==> src/rtl/n1_dsp_iter.sv <==
// rtl/n1_dsp_iter.sv - iterative shift-add DSP responder for the ALU alu2dsp/dsp2alu interface
// Registers the add/sub result at capture and computes a 16x16 signed/unsigned product over N=16/STEPS cycles.
module n1_dsp_iter #(
  parameter int STEPS = 1
) (
  input  logic        clk_i,
  input  logic        sync_rst_i,
  input  logic        alu2dsp_req_i,
  input  logic        alu2dsp_add_sel_i,
  input  logic        alu2dsp_mul_sel_i,
  input  logic [15:0] alu2dsp_add_opd0_i,
  input  logic [15:0] alu2dsp_add_opd1_i,
  input  logic [15:0] alu2dsp_mul_opd0_i,
  input  logic [15:0] alu2dsp_mul_opd1_i,
  output logic        dsp2alu_busy_o,
  output logic        dsp2alu_ack_o,
  output logic [31:0] dsp2alu_add_res_o,
  output logic [31:0] dsp2alu_mul_res_o
);

  localparam int         N    = 16 / STEPS;
  localparam logic [3:0] LAST = 4'(N - 1);

  localparam logic [1:0] S_IDLE = 2'd0;
  localparam logic [1:0] S_MUL  = 2'd1;
  localparam logic [1:0] S_FIX  = 2'd2;
  localparam logic [1:0] S_DONE = 2'd3;

  logic [1:0]  state_q, state_d;
  logic [3:0]  cnt_q, cnt_d;
  logic        neg_q, neg_d;
  logic [31:0] mcand_q, mcand_d;
  logic [15:0] mplier_q, mplier_d;
  logic [31:0] acc_q, acc_d;
  logic [31:0] add_res_q, add_res_d;
  logic [31:0] mul_res_q, mul_res_d;

  logic [31:0] partial;
  logic [15:0] mag0, mag1;

  // Operand magnitudes; |-32768| fits as 16'h8000 unsigned.
  always_comb begin
    mag0 = alu2dsp_mul_opd0_i;
    mag1 = alu2dsp_mul_opd1_i;
    if (alu2dsp_mul_sel_i && alu2dsp_mul_opd0_i[15]) mag0 = 16'd0 - alu2dsp_mul_opd0_i;
    if (alu2dsp_mul_sel_i && alu2dsp_mul_opd1_i[15]) mag1 = 16'd0 - alu2dsp_mul_opd1_i;
  end

  always_comb begin
    partial = 32'd0;
    for (int j = 0; j < STEPS; j++) begin
      if (mplier_q[j]) partial = partial + (mcand_q << j);
    end
  end

  always_comb begin
    state_d   = state_q;
    cnt_d     = cnt_q;
    neg_d     = neg_q;
    mcand_d   = mcand_q;
    mplier_d  = mplier_q;
    acc_d     = acc_q;
    add_res_d = add_res_q;
    mul_res_d = mul_res_q;
    case (state_q)
      S_IDLE, S_DONE: begin
        state_d = S_IDLE;
        if (alu2dsp_req_i) begin
          add_res_d = alu2dsp_add_sel_i
                    ? ({16'd0, alu2dsp_add_opd0_i} - {16'd0, alu2dsp_add_opd1_i})
                    : ({16'd0, alu2dsp_add_opd0_i} + {16'd0, alu2dsp_add_opd1_i});
          neg_d    = alu2dsp_mul_sel_i & (alu2dsp_mul_opd0_i[15] ^ alu2dsp_mul_opd1_i[15]);
          mcand_d  = {16'd0, mag0};
          mplier_d = mag1;
          acc_d    = 32'd0;
          cnt_d    = 4'd0;
          state_d  = S_MUL;
        end
      end
      S_MUL: begin
        acc_d    = acc_q + partial;
        mcand_d  = mcand_q << STEPS;
        mplier_d = mplier_q >> STEPS;
        if (cnt_q == LAST) begin
          cnt_d   = 4'd0;
          state_d = S_FIX;
        end else begin
          cnt_d = cnt_q + 4'd1;
        end
      end
      default: begin
        mul_res_d = neg_q ? (32'd0 - acc_q) : acc_q;
        state_d   = S_DONE;
      end
    endcase
  end

  always_ff @(posedge clk_i) begin
    if (sync_rst_i) begin
      state_q   <= S_IDLE;
      cnt_q     <= 4'd0;
      neg_q     <= 1'b0;
      mcand_q   <= 32'd0;
      mplier_q  <= 16'd0;
      acc_q     <= 32'd0;
      add_res_q <= 32'd0;
      mul_res_q <= 32'd0;
    end else begin
      state_q   <= state_d;
      cnt_q     <= cnt_d;
      neg_q     <= neg_d;
      mcand_q   <= mcand_d;
      mplier_q  <= mplier_d;
      acc_q     <= acc_d;
      add_res_q <= add_res_d;
      mul_res_q <= mul_res_d;
    end
  end

  assign dsp2alu_busy_o    = (state_q == S_MUL) || (state_q == S_FIX);
  assign dsp2alu_ack_o     = (state_q == S_DONE);
  assign dsp2alu_add_res_o = add_res_q;
  assign dsp2alu_mul_res_o = mul_res_q;

endmodule

==> config.mk <==
export PLATFORM = asap7
export DESIGN_NAME = n1_dsp_iter
export DESIGN_NICKNAME = d
export VERILOG_FILES = /design/src/rtl/n1_dsp_iter.sv
export SDC_FILE = /design/constraint.sdc
export NUM_CORES = 1
export LEC_CHECK = 0
export ABC_AREA = 1
export BUFFER_PORTS_ARGS = -buffer_cell BUFx2_ASAP7_75t_R
export CORE_ASPECT_RATIO = 1.1
export CORE_MARGIN = 2
export CORE_UTILIZATION = 42
export CORNER = TC
export DETAILED_ROUTE_END_ITERATION = 7
export PLACE_DENSITY = 0.68
export SYNTH_ARGS = -nofsm -noshare
export SYNTH_HDL_FRONTEND = slang
export SYNTH_SLANG_ARGS = --single-unit
==> constraint.sdc <==
# times in ps, capacitances in fF
create_clock -name clk_i -period 430 [get_ports clk_i]
set_clock_uncertainty 15 [all_clocks]
set_input_delay 43 -clock clk_i [delete_from_list [all_inputs] [get_ports clk_i]]
set_output_delay 43 -clock clk_i [all_outputs]
set_load 2 [all_outputs]
### Word level (Yosys, flattened, before mapping)

Cells that the tools add are included.
Widths: inputs -> output; s select.

* muxes and demuxes: 17
* bitwise logic cells: 2
* equal/unequal tests: 6
* $add $sub $neg: 7
* reduce and logical (&&, ||, !) cells: 9

Operators with widths (number)
* $mux 32: 5
* $pmux 32 s2: 2
* $mux 16: 3
* $add 32x32->32: 1
* $pmux 16 s2: 1
* $sub 1x16->16 const A: 2
* $sub 1x32->32 const A: 1
* $add 16x16->17: 1
* $sub 16x16->17: 1
* $mux 4: 2
* $pmux 4 s2: 1
* $add 4x1->4 const B: 1
* $eq 2x2->1 const B: 2
* $eq 4x4->1 const B: 1
* $ne 2x2->1 const B: 2
* $pmux 2 s2: 1
* $reduce_and 2->1: 2
* $reduce_or 3->1: 1
* $eq 2x1->1 const B: 1
* $logic_and 1x1->1: 2
* $logic_not 2->1: 1
* $mux 2: 1
* $reduce_bool 2->1: 1
* $reduce_or 2->1: 1
* other kinds (4): 4

* bits of input ports: 69
* word-level logic and storage cells: 49
* register bits after elaboration: 151

### Longest topological paths before layout

Gate-level depths: netlist of run 1.

* depth in word-level cells: 4
* mapped depth: 15

### Worst setup path before layout of run 1

OpenSTA, ideal clock, no wires.

* path kind: register to register
* start: reg mplier_q[0]
* end: reg acc_q[24]
* library setup time: 21.5 ps
* setup slack: 64.3 ps
* cell stages (with the launch flop): 15
* data arrival time: 329.2 ps
* path buffers: 2
* cells stage by stage: DFFHQNx1 > BUFx6f > BUFx12f > NOR2x1 > NAND2x1 > FAx1 > NAND2x1 > AOI21x1 > INVx1 > OAI21x1 > NAND3x1 > NAND2x1 > AOI21x1 > NAND2x1 > AOI21x1

* word-level cells in the longest chain between the ends: 3

RTL lines
* start: declaration: line 33 `logic [15:0] mplier_q, mplier_d;`
* start signal: assignment: line 113 `mplier_q <= mplier_d;`
* $mux 32: line 52 `if (mplier_q[j]) partial = partial + (mcand_q << j);`
* $add 32x32->32: line 81 `acc_d = acc_q + partial;`
* $pmux 32 s2: line 65 `case (state_q)`
* end signal: assignment: line 105 `acc_q <= 32'd0;`
* end signal: assignment: line 114 `acc_q <= acc_d;`
* end: declaration: line 34 `logic [31:0] acc_q, acc_d;`

Every way passes these cells.
A chain may end at the register's enable or synchronous reset.

### Final worst setup path of run 1

* start: reg mplier_q[0]
* end: reg acc_q[25]

The elaborated chain is that of the path after synthesis.

==> flow_summary.yaml, run 1 <==
critical_path:
  crit_buf_inv: 3
  crit_arrival_ps: 455
  cp_cell_sequence: "BUFx6f -> NOR2x1 -> XOR2x2 -> INVx1 -> NAND2x1 -> NOR2x1 -> NAND2x1 -> NOR2x1 -> INVx1 -> NOR2x1 -> NOR3x1 -> OAI21x1 -> AOI21x1"
  startpoint_type: "flip-flop"
  crit_fanout: 27
  required_ps: 472
  endpoint_kind: "flip-flop"
  cpMostUsedCell: "NOR2x1"
  crit_family: "simple AND/OR/NAND/NOR gates"
  cpMaxStageDelayCell: "DFFHQNx2"
  cp_slowest_stage_delay_ps: 59
  worstSetupPathType: "reg2reg"
detailed_routing:
  wirelength_mm: 4.46
  wl_per_cell_microns: 2.14
  drtPass1Iterations: 4
  drt_iter0_markers: 220
  ant_nets: 0
  num_vias: 14600
  viasPerCell: 7.01
  drcViolationCount: 0
final_layout:
  fin_nets: 1979
  seq_area_sq_um: 40.0
  fillers: 2371
  multi_input_area_sq_um: 134
  layout-drive-gt1-share_pct: 28.8
  design_area_sq_um: 215
  diodes: 0
  finalNonFillerCells: 2085
  syn_to_final_growth_pct: 10.6
floorplan:
  rows: 82
  die_area_sq_um: 651
  num_io_pins: 135
  core_area_sq_um: 452
  fp.dieW_microns: 24.5
  start_util_pct: 43.0
  die_h_microns: 26.6
synth:
  postSynthCellCount: 1785
  avgSynthCellArea_sq_um: 0.109
  ys_types: 34
  synth_seq_area_share_pct: 20.6
  synth.net_count: 1856
  synth_seq_cells: 137
  syn_area_sq_um: 194
  ys_warn_count: 1
sta:
  hold_viol: 0
  slew_violations: 0
  setup_viol_count_final: 0
  clock.fmax_ghz: 2.42
  worstMarginPinSlew_ps: 206
  setup_tns_ps: 0
  rsz0062_at_grt: "no"
  slew_headroom_pct: 35.7
  fin_crit_ps: 413
  finalCritPeriodShare_pct: 96.0
place:
  post-dp-hpwl_mm: 3.65
  numPortBuffers: 134
  place_inst: 2033
  dpl_cell_area_sq_um: 205
  place.gp.congestion: 0.592
power:
  p_leak_nw: 199
  power.total_mw: 1.43
  ir_worst_vdd_mv: 2.76
  power_density_nw_per_um2: 6630
clocking:
  ctsHtreeMaxLevel: 4
  clk_latency_ps: 81
  clockRootBuffer: "BUFx8"
  clk_path_buf_depth: 2
  clkTransAtPathRegs_ps: 13
  ctsResizeCount: 0
  postCtsHoldBufs: 20
  cts_tree: "built"
  cts_buffers: 17
  numClockSinks: 137
  postCtsSetupRepairBufs: 0
grt:
  gr-total-overflow: 0
  grt_usage_pct: 8.28
  grt_max_degree: 64
  grt_pass1_wl_mm: 7.00
  grt_pass1_vias: 13800
run_status:
  status: "finished clean"
flow_run:
  maxCapViolations: 0
min_path:
  hold_class: "in2reg"
[worst paths after layout]
kind,from,end,slack [ps],cells after the start
min reg2reg,acc_q[27],dsp2alu_mul_res_o[27],44,2
max reg2reg,mplier_q[0],acc_q[25],17,13
min,alu2dsp_add_opd0_i[15],dsp2alu_add_res_o[16],3,5
max,mplier_q[0],acc_q[25],17,13
[routing by layer]
layer	GRT usage, %	routed length [microns]
M2	16.8	1570
M3	18.6	2380
M4	2.27	332
M5	2.13	168
M6	0	1
M7	0	0
[state kept, by name, indices dropped and copies added, names as in the netlist]
name,flops
mcand_q,32
mplier_q,16
state_q,2
cnt_q,4
acc_q,32
neg_q,1
dsp2alu_add_res_o,18
dsp2alu_mul_res_o,32
[area by class of cell]
cell class | count | share of cell area (%)
Clock buffer | 24 | 3.46
Clock inverter | 8 | 0.441
Inverter | 315 | 6.45
Multi-Input combinational cell | 1261 | 62.6
Sequential cell | 137 | 18.6
Tap cell | 164 | 2.23
Timing Repair Buffer | 176 | 6.26
[stage by stage]
stage          util, %  hold WS [ps]  setup slack [ps]
2_1_floorplan        -          34.6              64.3
3_3_place_gp      45.4          45.0              37.6
6_report          47.6          2.88              17.0
4_1_cts           47.6        0.0139              25.9
5_1_grt           47.6          1.77              3.47
3_5_place_dp      45.4          43.9              34.5
[where the power goes]
group	switching, mW	internal (mW)
logic	0.242	0.163
registers	0.0195	0.428
clock network	0.193	0.380
total	0.454	0.971
[cells by family after synthesis]
kind of cell    share of synthesized area, %
fa+ha+maj                              0.210
xor+xnor                                8.83
buf+inv                                 10.2
flops                                   20.6
simple gates                            27.5
compound gates                          32.6
[Yosys cell counts (all sizes together)]
| library cell | number | share of area (%) |
|---|---|---|
| INV | 315 | 7.1 |
| AO32 | 20 | 1.2 |
| AOI22 | 4 | 0.30 |
| XNOR2 | 13 | 1.1 |
| NAND3 | 15 | 1.2 |
| OR2 | 10 | 0.45 |
| OA211 | 8 | 0.48 |
| DFFHQN | 137 | 21 |
| OA21 | 94 | 4.9 |
| AO21 | 118 | 5.3 |
| AOI221 | 1 | 0.11 |
| AND2 | 98 | 4.4 |
| AND4 | 2 | 0.11 |
| BUF | 72 | 3.1 |
| OR4 | 2 | 0.11 |
| OAI22 | 2 | 0.15 |
| NOR3 | 15 | 1.2 |
| AOI21 | 200 | 12 |
| AND3 | 25 | 1.1 |
| OR3 | 12 | 0.54 |
| NOR2 | 195 | 9.3 |
| FA | 2 | 0.21 |
| NAND2 | 197 | 9.0 |
| AO22 | 2 | 0.14 |
| AOI211 | 3 | 0.27 |
| OAI21 | 129 | 7.7 |
| XOR2 | 94 | 7.8 |
[cells in the final DEF (no fill, tap or decap), types with 4 or more instances in the layout]
master      n
BUFx10      4
OR2x2      10
NAND2x2     5
OA211x2     8
AO21x1    118
AOI21x1   200
DFFHQNx1  136
BUFx3      17
AND2x2     97
NOR2x2     16
NOR2x1    179
AOI22x1     4
OAI21x1   129
XOR2x2     94
NAND3x1    15
NAND2x1   192
OR3x1      12
INVx2       6
OA21x2     94
AO32x1     20
XNOR2x2    13
INVx1     309
NOR3x1     15
INVx5       4
BUFx16f    16
BUFx6f      5
AND3x1     25
BUFx2     154
[tightest hold or removal path, delay by kind of cell]
family / cells / cell delay (ps)
compound gates: 3 / 37
buf+inv: 1 / 19
simple gates: 1 / 11
Power figures use the tool's default switching activity.
==> inputs of run 2 (changes only) <==
Settings changed: PLACE_DENSITY 0.68 to 0.71.
==> run 2 against run 1 <==
Effect of this change: register-to-register slack improved by 5 ps; first-iteration DRC count decreased by 14%; sequential share of layout area about the same; sequential power about the same; largest cell class unchanged; highest routed layer is now M5.
==> flow_summary.yaml, run 2 (synthesized netlist as in run 1, its figures left out) <==
detailed_routing:
  wl_m4_microns: 340
  wl_m3_mm: 2.33
  drt_iter0_markers: 189
  wirelength_m2_mm: 1.55
  viasPerCell: 6.97
  ant_nets: 0
  wl_per_cell_microns: 2.12
  drcViolationCount: 0
  num_vias: 14500
  drtPass1Iterations: 3
  wirelength_mm: 4.42
power:
  power_frac_seq_pct: 31.6
  internal-power_mw: 0.965
  p_leak_nw: 199
  combPwrFrac_pct: 28.5
  ir_worst_vdd_mv: 2.68
  clockPowerShare_pct: 39.9
  switching_share_pct: 32.0
  power.total_mw: 1.42
  switching_power_mw: 0.455
  power_density_nw_per_um2: 6600
sta:
  hold_viol: 0
  setup_tns_ps: 0
  rsz0062_at_grt: "no"
  slew_headroom_pct: 37.9
  setup_viol_count_final: 0
  whs_ps: 4.83
  worstMarginPinSlew_ps: 199
  clock.fmax_ghz: 2.45
  fin_crit_ps: 408
  slew_violations: 0
  fin_ws_ps: 21.9
  finalCritPeriodShare_pct: 94.9
grt:
  gr-total-overflow: 0
  grt_pass1_wl_mm: 6.95
  grt_pass1_vias: 14000
  grt_max_degree: 64
  grt_usage_pct: 8.22
critical_path:
  cp_slowest_stage_delay_ps: 59
  worstSetupPathType: "reg2reg"
  required_ps: 474
  r2r_end: "acc_q[25]"
  endpoint_kind: "flip-flop"
  crit_fanout: 27
  crit_arrival_ps: 452
  crit_family: "simple AND/OR/NAND/NOR gates"
  cpMaxStageDelayCell: "DFFHQNx2"
  cp_num_cells: 13
  crit_start: "mplier_q[0]"
  reg2reg_slack_ps: 22
  startpoint_type: "flip-flop"
  r2r_start: "mplier_q[0]"
  cp_cell_sequence: "BUFx10 -> NOR2x1 -> XOR2x2 -> INVx1 -> NAND2x1 -> NOR2x1 -> NAND2x1 -> NOR2x1 -> INVx1 -> NOR2x1 -> NOR3x1 -> OAI21x1 -> AOI21x1"
  setup.worst_path.end: "acc_q[25]"
  crit_buf_inv: 3
  cpMostUsedCell: "NOR2x1"
  worst-r2r-cell-count: 13
floorplan:
  num_io_pins: 135
  rows: 82
  fp.dieW_microns: 24.5
  die_h_microns: 26.6
  core_area_sq_um: 452
  start_util_pct: 43.0
  die_area_sq_um: 651
clocking:
  clk_latency_ps: 81
  cts_buffers: 17
  ctsResizeCount: 0
  ctsHtreeMaxLevel: 4
  clkTransAtPathRegs_ps: 13
  cts_tree: "built"
  clockRootBuffer: "BUFx8"
  clk_path_buf_depth: 2
  numClockSinks: 137
final_layout:
  layout-drive-gt1-share_pct: 28.8
  diodes: 0
  final_cell_mix: "INVx1, AOI21x1, NAND2x1"
  final_common_cell: "INVx1"
  fin_nets: 1980
  fillers: 2295
  design_area_sq_um: 215
  syn_to_final_growth_pct: 10.8
run_status:
  status: "finished clean"
place:
  dpl_cell_area_sq_um: 205
  place.gp.congestion: 0.593
  post-dp-hpwl_mm: 3.63
  dp_slack_ps: 43.5
  numPortBuffers: 134
flow_run:
  maxCapViolations: 0
min_path:
  hold_class: "in2reg"
[run 2: cell count changes in the layout (fill, tap and decap cells not counted)]
cell	previous run	this run
BUFx6f	5	4
CKINVDCx5p33	1	2
INVx5	4	1
INVx6	0	2
BUFx4f	0	3
INVx3	3	2
BUFx2	154	155
BUFx10	4	3
[run 2: final cells by class]
cell class	instances	area [sq um]	share of cell area, %
inverter	315	13.9	6.44
clock inverter	7	1.12	0.522
timing repair buffer	177	13.6	6.31
sequential	137	40.0	18.6
multi-input combinational	1261	134	62.5
tap	164	4.78	2.22
clock buffer	25	7.38	3.43
[run 2: worst min path at each step]
stage                           startpoint                    end  slack (ps)  cells past startpoint
floorplan            alu2dsp_mul_opd0_i[0]             mcand_q[0]          35                      1
global placement     dsp2alu_add_res_o[30]  dsp2alu_add_res_o[30]          46                      1
detailed placement   dsp2alu_add_res_o[30]  dsp2alu_add_res_o[30]          45                      1
CTS                 alu2dsp_add_opd0_i[15]  dsp2alu_add_res_o[16]       0.009                      5
global route         alu2dsp_mul_opd0_i[0]             mcand_q[0]           4                      4
finish              alu2dsp_add_opd0_i[15]  dsp2alu_add_res_o[16]           5                      5
[run 2: power groups by stage]
stage | registers (mW) | clock network (mW) | logic (mW)
final | 0.448 | 0.567 | 0.405
after global routing | 0.450 | 0.584 | 0.426
after CTS | 0.449 | 0.570 | 0.407
after detailed placement | 0.459 | 0 | 0.402
after global placement | 0.459 | 0 | 0.399
after floorplan | 0.456 | 0 | 0.341
[run 2: routing by layer]
metal  track usage, %  part of all wire (%)
M2               16.8                    35
M3               18.1                    53
M4               2.23                   7.7
M5               2.51                   4.4
M6                  0                     0
M7                  0                     0
[run 2: metrics by stage]
stage	util, %	cells
floorplan	-	1785
global placement	45.4	2033
detailed placement	45.4	2033
CTS	47.6	2086
global route	47.6	2086
finish	47.6	2086
[run 2: worst register-to-register path, stage delays in order, from the launching register on]
cell	delay, ps
DFFHQNx2	59
BUFx10	36
NOR2x1	48
XOR2x2	48
INVx1	23
NAND2x1	24
NOR2x1	21
NAND2x1	23
NOR2x1	13
INVx1	11
NOR2x1	17
NOR3x1	17
OAI21x1	12
AOI21x1	17
[run 2: timing repair]
item                                   4_1_cts  5_1_grt
setup buffers                                0        0
hold buffers                                21        0
endpoints found under the hold margin       16        0
==> inputs of run 3 (changes only) <==
Settings changed: CORE_MARGIN 2 to 1, CTS_BUF_LIST set to BUFx16f_ASAP7_75t_R, TNS_END_PERCENT set to 1.
==> run 3 against run 2 <==
Effect of this change: cell area shrank 0.91%; critical endpoint is now acc_q[13]; wire length shrank 4.6%; non-clock buffer count shrank 16; die area shrank 15%; critical path type unchanged; register-to-register slack lost 3 ps.
==> flow_summary.yaml, run 3 (synthesized netlist as in run 1, its figures left out) <==
run_status:
  status: "finished clean"
critical_path:
  cp_slowest_stage_delay_ps: 58
  crit_buf_inv: 3
  startpoint_type: "flip-flop"
  crit_fanout: 23
  reg2reg_slack_ps: 19
  endpoint_kind: "flip-flop"
  crit_family: "simple AND/OR/NAND/NOR gates"
  crit_arrival_ps: 436
  cpMaxStageDelayCell: "DFFHQNx2"
  required_ps: 454
  cp_cell_sequence: "BUFx10 -> BUFx6f -> NOR2x2 -> XOR2x2 -> NOR2x1 -> NAND2x1 -> NOR2x1 -> NAND2x1 -> INVx2 -> OR3x1 -> AO21x1 -> AOI21x1"
  worstSetupPathType: "reg2reg"
grt:
  grt_max_degree: 64
  grt_usage_pct: 9.44
  gr-total-overflow: 0
  grt_pass1_wl_mm: 6.80
  grt_pass1_vias: 13800
clocking:
  clkTransAtPathRegs_ps: 12
  numClockSinks: 137
  clockRootBuffer: "BUFx16f"
  cts_buffers: 17
  cts_tree: "built"
  ctsResizeCount: 0
  clk_path_buf_depth: 2
  clk_latency_ps: 62
  ctsHtreeMaxLevel: 4
power:
  p_leak_nw: 197
  power_density_nw_per_um2: 6450
  ir_worst_vdd_mv: 3.68
detailed_routing:
  drt_iter0_markers: 204
  viasPerCell: 6.96
  drtPass1Iterations: 4
  wirelength_mm: 4.22
  ant_nets: 0
  num_vias: 14400
  drcViolationCount: 0
  wl_per_cell_microns: 2.03
floorplan:
  num_io_pins: 135
  die_h_microns: 24.6
  core_area_sq_um: 459
  fp.dieW_microns: 22.5
  die_area_sq_um: 553
  rows: 83
  start_util_pct: 42.4
place:
  place.gp.congestion: 0.590
  place_inst: 2039
  numPortBuffers: 134
  post-dp-hpwl_mm: 3.47
sta:
  setup_tns_ps: 0
  hold_viol: 0
  finalCritPeriodShare_pct: 95.6
  worstMarginPinSlew_ps: 203
  clock.fmax_ghz: 2.43
  setup_viol_count_final: 0
  slew_violations: 0
  whs_ps: 4.94
  slew_headroom_pct: 36.6
  fin_crit_ps: 411
  rsz0062_at_grt: "no"
final_layout:
  final_cell_mix: "INVx1, AOI21x1, NAND2x1"
  diodes: 0
  fillers: 2380
  syn_to_final_growth_pct: 9.74
  fin_nets: 1964
  finalNonFillerCells: 2072
  layout-drive-gt1-share_pct: 28.2
  final_common_cell: "INVx1"
flow_run:
  maxCapViolations: 0
min_path:
  hold_class: "in2reg"
==> run 3: report_power, final <==
| part | switching (mW) | total, mW | leakage, nW | internal, mW |
|---|---|---|---|---|
| Clock | 0.184 | 0.524 | 11.5 | 0.340 |
| Sequential | 0.0197 | 0.449 | 30.4 | 0.429 |
| Combinational | 0.240 | 0.403 | 155 | 0.163 |
==> run 3: cell type report <==
| cell class | count | area [sq um] | share of cell area, % |
|---|---|---|---|
| clock inverters | 11 | 0.729 | 0.342 |
| repair buffers | 161 | 12.6 | 5.90 |
| well taps | 166 | 4.84 | 2.27 |
| flip-flops and latches | 137 | 40.0 | 18.7 |
| clock buffers | 21 | 6.74 | 3.16 |
| multi-input cells | 1261 | 134 | 63.1 |
| inverters | 315 | 13.9 | 6.50 |
==> run 3: layer usage <==
layer / routed length (microns) / GRT usage, %
M7: 0 / 0
M6: 0 / 0
M5: 124 / 2.14
M4: 281 / 2.43
M3: 2310 / 21.3
M2: 1500 / 19.4
==> run 3: worst paths after layout <==
path | start | endpoint | cells past startpoint
setup / recovery | mplier_q[0] | acc_q[13] | 12
hold / removal | alu2dsp_mul_opd0_i[15] | neg_q | 3
setup reg to reg | mplier_q[0] | acc_q[13] | 12
hold reg to reg | dsp2alu_add_res_o[30] | dsp2alu_add_res_o[30] | 1
==> run 3: worst register-to-register path: stages (launching register included) <==
cell and delay [ps]:
DFFHQNx2 58, BUFx10 33, BUFx6f 41, NOR2x2 20, XOR2x2 45, NOR2x1 21, NAND2x1 23, NOR2x1 17
NAND2x1 32, INVx2 18, OR3x1 30, AO21x1 24, AOI21x1 13
==> run 3: what timing repair did <==
action	CTS	global route
setup buffers	0	0
endpoints found under the hold margin	1	0
hold buffers	1	0
==> run 3: stage by stage <==
stage	area (sq um)	total power, mW	utilization (%)	setup WS, ps
floorplan	194	0.796	-	64.3
CTS	213	1.38	46.5	30.1
global route	213	1.42	46.5	13.7
global placement	206	0.859	44.8	43.1
finish	213	1.38	46.5	18.8
detailed placement	206	0.863	44.8	39.6
